[src/rtl/fakeram7_bist_pkg.sv]
// rtl/fakeram7_bist_pkg.sv - march C- element table shared by the MBIST sequencer and checker
package fakeram7_bist_pkg;

    localparam int NUM_ELEMS = 6;

    typedef enum logic [2:0] {
        M0 = 3'd0,
        M1 = 3'd1,
        M2 = 3'd2,
        M3 = 3'd3,
        M4 = 3'd4,
        M5 = 3'd5
    } elem_e;

    typedef enum logic [1:0] {
        S_IDLE  = 2'd0,
        S_RUN   = 2'd1,
        S_DRAIN = 2'd2,
        S_DONE  = 2'd3
    } state_e;

    // rd_val / wr_val: 0 selects the data background, 1 its complement
    typedef struct packed {
        logic down;
        logic has_read;
        logic rd_val;
        logic has_write;
        logic wr_val;
    } elem_attr_t;

    localparam elem_attr_t ELEM_ATTR [NUM_ELEMS] = '{
        '{down: 1'b0, has_read: 1'b0, rd_val: 1'b0, has_write: 1'b1, wr_val: 1'b0},
        '{down: 1'b0, has_read: 1'b1, rd_val: 1'b0, has_write: 1'b1, wr_val: 1'b1},
        '{down: 1'b0, has_read: 1'b1, rd_val: 1'b1, has_write: 1'b1, wr_val: 1'b0},
        '{down: 1'b1, has_read: 1'b1, rd_val: 1'b0, has_write: 1'b1, wr_val: 1'b1},
        '{down: 1'b1, has_read: 1'b1, rd_val: 1'b1, has_write: 1'b1, wr_val: 1'b0},
        '{down: 1'b1, has_read: 1'b1, rd_val: 1'b0, has_write: 1'b0, wr_val: 1'b0}
    };

endpackage

[src/rtl/fakeram7_bist_checker.sv]
// rtl/fakeram7_bist_checker.sv - one-cycle read compare, first-fail capture and saturating fail count
module fakeram7_bist_checker #(
    parameter int BITS       = 32,
    parameter int ADDR_WIDTH = 6
) (
    input  logic                  clk,
    input  logic                  rst_i,
    input  logic                  clear_i,
    input  logic                  valid_i,
    input  logic [BITS-1:0]       exp_i,
    input  logic [ADDR_WIDTH-1:0] addr_i,
    input  logic [2:0]            elem_i,
    input  logic                  pass_i,
    input  logic [BITS-1:0]       rd_a_i,
    input  logic [BITS-1:0]       rd_b_i,
    output logic                  fail_o,
    output logic [7:0]            fail_count_o,
    output logic [ADDR_WIDTH-1:0] fail_addr_o,
    output logic [2:0]            fail_elem_o,
    output logic                  fail_pass_o,
    output logic [BITS-1:0]       fail_syn_o
);

    logic                  valid_q;
    logic [BITS-1:0]       exp_q;
    logic [ADDR_WIDTH-1:0] addr_q;
    logic [2:0]            elem_q;
    logic                  pass_q;

    logic                  fail_q;
    logic [7:0]            count_q;
    logic [ADDR_WIDTH-1:0] faddr_q;
    logic [2:0]            felem_q;
    logic                  fpass_q;
    logic [BITS-1:0]       fsyn_q;

    logic [BITS-1:0] rd_sel;
    logic [BITS-1:0] syn;
    logic            miscmp;

    // pass 0 writes on A and reads on B; pass 1 is the mirror image
    assign rd_sel = pass_q ? rd_a_i : rd_b_i;
    assign syn    = rd_sel ^ exp_q;
    assign miscmp = valid_q && (syn != '0);

    always_ff @(posedge clk) begin
        if (rst_i || clear_i) begin
            valid_q <= 1'b0;
            exp_q   <= '0;
            addr_q  <= '0;
            elem_q  <= '0;
            pass_q  <= 1'b0;
            fail_q  <= 1'b0;
            count_q <= '0;
            faddr_q <= '0;
            felem_q <= '0;
            fpass_q <= 1'b0;
            fsyn_q  <= '0;
        end else begin
            valid_q <= valid_i;
            exp_q   <= exp_i;
            addr_q  <= addr_i;
            elem_q  <= elem_i;
            pass_q  <= pass_i;
            if (miscmp) begin
                if (!fail_q) begin
                    fail_q  <= 1'b1;
                    faddr_q <= addr_q;
                    felem_q <= elem_q;
                    fpass_q <= pass_q;
                    fsyn_q  <= syn;
                end
                if (count_q != 8'hFF) begin
                    count_q <= count_q + 8'd1;
                end
            end
        end
    end

    assign fail_o       = fail_q;
    assign fail_count_o = count_q;
    assign fail_addr_o  = faddr_q;
    assign fail_elem_o  = felem_q;
    assign fail_pass_o  = fpass_q;
    assign fail_syn_o   = fsyn_q;

endmodule

[src/rtl/fakeram7_dp_mbist.sv]
// rtl/fakeram7_dp_mbist.sv - dual-port march C- MBIST sequencer driving both fakeram7 ports
module fakeram7_dp_mbist
    import fakeram7_bist_pkg::*;
#(
    parameter int              BITS       = 32,
    parameter int              WORD_DEPTH = 64,
    parameter int              ADDR_WIDTH = 6,
    parameter logic [BITS-1:0] DATA_BG    = '0
) (
    input  logic                  clk,
    input  logic                  rst_in,
    input  logic                  start_in,
    output logic                  busy_out,
    output logic                  done_out,
    output logic                  fail_out,
    output logic [7:0]            fail_count_out,
    output logic [ADDR_WIDTH-1:0] fail_addr_out,
    output logic [2:0]            fail_elem_out,
    output logic                  fail_pass_out,
    output logic [BITS-1:0]       fail_syn_out,
    output logic                  ram_ce_out,
    output logic [ADDR_WIDTH-1:0] ram_addr_A_out,
    output logic [ADDR_WIDTH-1:0] ram_addr_B_out,
    output logic                  ram_we_A_out,
    output logic                  ram_we_B_out,
    output logic [BITS-1:0]       ram_wd_A_out,
    output logic [BITS-1:0]       ram_wd_B_out,
    output logic [BITS-1:0]       ram_w_mask_A_out,
    output logic [BITS-1:0]       ram_w_mask_B_out,
    input  logic [BITS-1:0]       ram_rd_A_in,
    input  logic [BITS-1:0]       ram_rd_B_in
);

    localparam logic [ADDR_WIDTH-1:0] ADDR_LAST = ADDR_WIDTH'(WORD_DEPTH - 1);
    localparam logic [ADDR_WIDTH-1:0] ADDR_ONE  = ADDR_WIDTH'(1);

    state_e                state_q, state_d;
    elem_e                 elem_q, elem_d, elem_nx;
    logic                  pass_q, pass_d;
    logic [ADDR_WIDTH-1:0] addr_q, addr_d;

    logic            ce_q, we_a_q, we_b_q;
    logic [BITS-1:0] wd_a_q, wd_b_q, mask_a_q, mask_b_q;

    logic            start_ok;
    logic            elem_last;
    logic            run_d, wr_a_d, wr_b_d;
    logic [BITS-1:0] wval_d;
    logic            chk_valid;
    logic [BITS-1:0] chk_exp;

    assign start_ok  = start_in && (state_q == S_IDLE || state_q == S_DONE);
    assign elem_last = ELEM_ATTR[elem_q].down ? (addr_q == '0) : (addr_q == ADDR_LAST);
    assign elem_nx   = elem_e'(elem_q + 3'd1);

    // Element and pass boundaries load the next start address directly so commands never gap
    always_comb begin
        state_d = state_q;
        elem_d  = elem_q;
        pass_d  = pass_q;
        addr_d  = addr_q;
        case (state_q)
            S_IDLE, S_DONE: begin
                if (start_in) begin
                    state_d = S_RUN;
                    elem_d  = M0;
                    pass_d  = 1'b0;
                    addr_d  = '0;
                end
            end
            S_RUN: begin
                if (!elem_last) begin
                    addr_d = ELEM_ATTR[elem_q].down ? addr_q - ADDR_ONE : addr_q + ADDR_ONE;
                end else if (elem_q != M5) begin
                    elem_d = elem_nx;
                    addr_d = ELEM_ATTR[elem_nx].down ? ADDR_LAST : '0;
                end else if (!pass_q) begin
                    pass_d = 1'b1;
                    elem_d = M0;
                    addr_d = '0;
                end else begin
                    state_d = S_DRAIN;
                end
            end
            S_DRAIN: state_d = S_DONE;
            default: state_d = S_IDLE;
        endcase
    end

    assign run_d  = (state_d == S_RUN);
    assign wr_a_d = run_d && ELEM_ATTR[elem_d].has_write && !pass_d;
    assign wr_b_d = run_d && ELEM_ATTR[elem_d].has_write && pass_d;
    assign wval_d = ELEM_ATTR[elem_d].wr_val ? ~DATA_BG : DATA_BG;

    always_ff @(posedge clk) begin
        if (rst_in) begin
            state_q  <= S_IDLE;
            elem_q   <= M0;
            pass_q   <= 1'b0;
            addr_q   <= '0;
            ce_q     <= 1'b0;
            we_a_q   <= 1'b0;
            we_b_q   <= 1'b0;
            wd_a_q   <= '0;
            wd_b_q   <= '0;
            mask_a_q <= '0;
            mask_b_q <= '0;
        end else begin
            state_q  <= state_d;
            elem_q   <= elem_d;
            pass_q   <= pass_d;
            addr_q   <= addr_d;
            ce_q     <= run_d;
            we_a_q   <= wr_a_d;
            we_b_q   <= wr_b_d;
            wd_a_q   <= wr_a_d ? wval_d : '0;
            wd_b_q   <= wr_b_d ? wval_d : '0;
            mask_a_q <= wr_a_d ? '1 : '0;
            mask_b_q <= wr_b_d ? '1 : '0;
        end
    end

    assign chk_valid = (state_q == S_RUN) && ELEM_ATTR[elem_q].has_read;
    assign chk_exp   = ELEM_ATTR[elem_q].rd_val ? ~DATA_BG : DATA_BG;

    fakeram7_bist_checker #(
        .BITS       (BITS),
        .ADDR_WIDTH (ADDR_WIDTH)
    ) u_checker (
        .clk          (clk),
        .rst_i        (rst_in),
        .clear_i      (start_ok),
        .valid_i      (chk_valid),
        .exp_i        (chk_exp),
        .addr_i       (addr_q),
        .elem_i       (elem_q),
        .pass_i       (pass_q),
        .rd_a_i       (ram_rd_A_in),
        .rd_b_i       (ram_rd_B_in),
        .fail_o       (fail_out),
        .fail_count_o (fail_count_out),
        .fail_addr_o  (fail_addr_out),
        .fail_elem_o  (fail_elem_out),
        .fail_pass_o  (fail_pass_out),
        .fail_syn_o   (fail_syn_out)
    );

    assign busy_out         = (state_q == S_RUN) || (state_q == S_DRAIN);
    assign done_out         = (state_q == S_DONE);
    assign ram_ce_out       = ce_q;
    assign ram_addr_A_out   = addr_q;
    assign ram_addr_B_out   = addr_q;
    assign ram_we_A_out     = we_a_q;
    assign ram_we_B_out     = we_b_q;
    assign ram_wd_A_out     = wd_a_q;
    assign ram_wd_B_out     = wd_b_q;
    assign ram_w_mask_A_out = mask_a_q;
    assign ram_w_mask_B_out = mask_b_q;

endmodule

[config.mk]
export PLATFORM = ihp-sg13g2
export DESIGN_NAME = fakeram7_dp_mbist
export DESIGN_NICKNAME = d
export VERILOG_FILES = /design/src/rtl/fakeram7_bist_pkg.sv /design/src/rtl/fakeram7_bist_checker.sv /design/src/rtl/fakeram7_dp_mbist.sv
export SDC_FILE = /design/constraint.sdc
export NUM_CORES = 1
export LEC_CHECK = 0
export ABC_CLOCK_PERIOD_IN_PS = 2260
export BUFFER_PORTS_ARGS = -buffer_cell sg13g2_buf_1
export CORE_MARGIN = 20
export CORE_UTILIZATION = 57
export CTS_CLUSTER_SIZE = 5
export DETAILED_ROUTE_END_ITERATION = 7
export PLACE_DENSITY = 0.89
export REMOVE_ABC_BUFFERS = 1
export SLEW_MARGIN = 20
export SYNTH_ARGS = -nofsm -noshare
export SYNTH_HDL_FRONTEND = slang
export SYNTH_HIERARCHICAL = 1
export SYNTH_SLANG_ARGS = --single-unit
[constraint.sdc]
create_clock -name clk -period 2.26 [get_ports clk]
set_input_delay 0.226 -clock clk [delete_from_list [all_inputs] [get_ports clk]]
set_output_delay 0.226 -clock clk [all_outputs]
set_load 0.02 [all_outputs]
==> flow_results.org <==
** Power
- Summing internal, switching and leakage power gives 4490 uW.
- PD cells :: 318.0 nW/um^2
- In this run the static leakage power is approximately 0.46 uW.
- VDD sags by at most roughly 2600 uV.

** Setup path
- Reg2Reg Setup Slack :: 150 ps
- Type of origin of the critical path :: register
- Worst stage delay on the critical path :: roughly 300 ps
- Data required, critical path :: between 2000 and 2500 ps
- Walking the worst path, the cells encountered are buf_2 -> buf_2 -> mux2_1 -> xnor2_1 -> nand4_1 -> nor4_2 -> a21oi_2 -> buf_4 -> buf_2 -> mux2_1.
- Most frequent cell on the critical path :: sg13g2_buf_2
- In this run the worst path has a maximum fanout of 8.
- Startpoint of the most critical register-to-register path :: u_checker/pass_q$_SDFF_PP0_
- The worst setup path is captured at a register.
- Critical register-to-register path endpoint :: u_checker/fail_addr_o[1]$_SDFFE_PP0P_
- Worst Path Arrival :: approximately 2300 ps
- The largest individual stage delay along the critical path comes from the cell sg13g2_dfrbpq_1.
- The critical path is of the register to register type.
- Cells on worst reg2reg path :: 10

** Yosys
- Sequential element share of the synthesized area :: 0.4621
- The synthesized design spends more area on one cell type than any other, namely sg13g2_dfrbpq_1.
- Synth Cell Area :: roughly 12000 sq um
- The commonest cells after synthesis are sg13g2_buf_1, sg13g2_dfrbpq_1, sg13g2_and2_1.
- In this run the mean area of a mapped cell was 16.91 sq um.
- Post-synth top flop :: sg13g2_dfrbpq_1
- The Yosys step of the flow raised 4 warnings.
- In the synthesized netlist, the number of instances is between 600 and 700.
- Number of flip-flops and latches in the synthesized netlist :: between 100 and 150
- The share of synthesized area in the top cell type comes to 0.4621.
- By area the synthesized netlist is led by sg13g2_dfrbpq_1, sg13g2_mux2_1, sg13g2_buf_1.
- Dominant cell by count in the synthesized netlist :: sg13g2_buf_1
- Distinct cell type count of the synthesized netlist :: 32

** Floorplanning
- In this run the vertical extent of the chip is roughly 180 um.
- Die area :: about 34000 sq um
- Placeable Area :: between 20000 and 25000 sq um
- Number of well taps :: 0
- For this configuration, the core starts out at a cell density of 0.5863.
- I/O Pins :: 263
- The floorplan has 37 rows.
- The die is 183.7 um wide.

** Cells and area
- Diode insertion count for antenna repair :: 0
- From synthesis to final layout, the design area changed by 19.97%.
- Filler Cells Inserted :: about 900
- Design Area, Final :: roughly 14000 sq um
- Final #Nets :: ~1100
- Of the cells placed in the final design, the portion with a size suffix greater than 1 is 0.02944.
- Utilization after layout :: 0.7033

** Status
- Result of the run :: finished, violations left
- The final reports fail on fanout limit.

** Detailed routing
- Number of detailed-route iterations in the first pass :: 4
- The first routing iteration left around 280 violations.
- After detailed routing, the number of remaining DRC violations is 0.
- Number of nets with antenna violations after routing :: 0
- Summed over all layers, the routed wires come to 23980 um.
- Across all layers, the routed design uses around 5000 vias.
- In the routed layout, each cell is associated on average with a via count of about 5.
- WL per Instance :: 24.34 um

** Min path
- Worst hold path stage count :: 2
- The path with the worst hold slack has its endpoint at state_q[1]$_SDFF_PP0_.
- Min-Delay Startpoint :: rst_in
- HP Class :: input pin to register

** Clock tree
- The H-tree was split into 4 levels.
- Hold-fix buffers, CTS :: 0
- Clock tree synthesis inserted a total of 17 buffers.
- CTS max path bufs :: 2
- Number of resized instances in the post-cts repair step :: 0
- Setup repair bufs after CTS :: 0
- After clock tree synthesis, the clock-pin slew on the worst setup and hold paths is approximately 30 ps.
- CTS tree :: built
- For the worst-skew pair, the clock arrives at the later sink with an insertion delay of around 290 ps.
- The tree built by TritonCTS fans out to between 100 and 150 sinks.
- Root Buffer Master :: sg13g2_buf_8

** STA
- Clock skew after layout :: 5.011 ps
- Slew HR :: 0.8859
- Max-fanout violation count :: 1
- Of the available clock period, the critical path in the final layout requires 0.9341.
- Minimum clock period after layout :: roughly 2100 ps
- Actual slew at the worst max-slew pin :: approximately 290 ps
- Unrepaired setup endpoints after global routing :: false
- Setup violations remaining at the end of the flow were counted as 0.
- Static timing analysis puts the maximum clock frequency at between 400 and 500 MHz.
- Total count of max-transition violations in the final report :: 0
- Final-report hold violation count :: 0

** Placed design
- Buffers placed on the I/O ports in this run total about 260.
- Final RePlAce weighted congestion :: approximately 0.66
- Detailed Place HPWL :: 19550 um
- Cell area after placement :: approximately 13000 sq um

** Global routing
- Largest net degree at the start of global routing :: 17
- GRT Util Overall :: 0.09574
- First-pass GRT wire length :: 36480 um
- Number of antenna violations at the first check in global routing :: 0
- The number of global-route vias before repair came to just over 5000.
- Leftover overflow at the end of global routing :: 0

** Run
- Max-cap viol count :: 0
## critical path: cells and delay by family, from the launching register on
kind                   cells  cell delay, ps
buffers and inverters      4             600
flip-flops                 1             300
multiplexers               2             340
XOR/XNOR                   1             110
AND/OR/NAND/NOR            2             410
AO/OA/AOI/OAI              1             210
## stage by stage
step / TNS (ps) / hold slack (ps) / cells / setup slack, ps
after global routing: 0 / 167.5 / 985 / 5.241
final: 0 / 167.7 / 985 / 149.0
after detailed placement: 0 / 262.0 / 967 / 150.2
after global placement: 0 / 259.0 / 967 / 212.5
after CTS: 0 / 158.3 / 985 / 84.70
after floorplan: -23420 / 278.7 / 638 / -303.3
## cell families (layout without fill, tap and decap cells)
family          count (synthesis)  count (layout)  synth area share
xor+xnor                       33              33           0.04070
compound gates                 54              54           0.04810
mux                            80              80            0.1233
other cells                     2             111          0.001233
simple gates                  237             237            0.1832
buf+inv                       179             359            0.1414
flops                         111             111            0.4621
## worst max-delay path by stage
| stage | startpoint | endpoint | cells past startpoint |
|---|---|---|---|
| 4_1_cts | u_checker/pass_q$_SDFF_PP0_ | u_checker/fail_addr_o[1]$_SDFFE_PP0P_ | 9 |
| 3_3_place_gp | u_checker/pass_q$_SDFF_PP0_ | u_checker/fail_addr_o[4]$_SDFFE_PP0P_ | 9 |
| 6_report | u_checker/pass_q$_SDFF_PP0_ | u_checker/fail_addr_o[1]$_SDFFE_PP0P_ | 10 |
| 5_1_grt | u_checker/pass_q$_SDFF_PP0_ | u_checker/fail_addr_o[1]$_SDFFE_PP0P_ | 10 |
| 3_5_place_dp | u_checker/pass_q$_SDFF_PP0_ | u_checker/fail_addr_o[1]$_SDFFE_PP0P_ | 9 |
| 2_1_floorplan | state_q[0]$_SDFF_PP0_ | u_checker/fail_addr_o[0]$_SDFFE_PP0P_ | 6 |
## cells in the final DEF (no fill, tap or decap), drive strengths merged
cell / n
nor4: 9
a221oi: 5
o21ai: 14
xnor2: 33
tiehi: 111
a21o: 8
nand2b: 7
a21oi: 25
and2: 107
a22oi: 2
nor3: 12
nor2: 51
and4: 2
nor2b: 1
nand3: 12
mux2: 80
nand3b: 3
dfrbpq: 111
nand4: 12
buf: 346
or4: 4
nand2: 9
or2: 6
inv: 13
or3: 2
## power breakdown
part	switching, uW	internal [uW]
Sequential	3.76	2670
Combinational	157	78.2
Clock	525	1060
Total	686	3800
## area by class of cell
cell class,instances,area (sq um),area share
Inverter,12,65.32,0.004627
Clock inverter,1,5.443,0.0003856
Multi-Input combinational cell,404,4652,0.3295
Timing Repair Buffer,329,2402,0.1702
Tie cell,111,805.6,0.05706
Clock buffer,17,749.3,0.05308
Sequential cell,111,5438,0.3852
## registers in the layout, summed over array words and instances, names as in the netlist
signal / flops
u_checker/exp_q: 32
u_checker/fail_syn_o: 32
u_checker/fail_count_o: 8
ram_addr_A_out: 6
u_checker/addr_q: 6
u_checker/fail_addr_o: 6
elem_q: 3
u_checker/elem_q: 3
u_checker/fail_elem_o: 3
state_q: 2
pass_q: 1
ram_ce_out: 1
ram_w_mask_A_out: 1
ram_w_mask_B_out: 1
ram_wd_A_out: 1
ram_wd_B_out: 1
u_checker/fail_o: 1
u_checker/fail_pass_o: 1
u_checker/pass_q: 1
u_checker/valid_q: 1
## metal layers
metal	share of wire	track usage	wire, um
Metal5	0	0	0
Metal4	0.018	0	443
Metal3	0.49	0.1602	11730
Metal2	0.49	0.2307	11810
No activity file was read; power rests on OpenSTA's default activity.
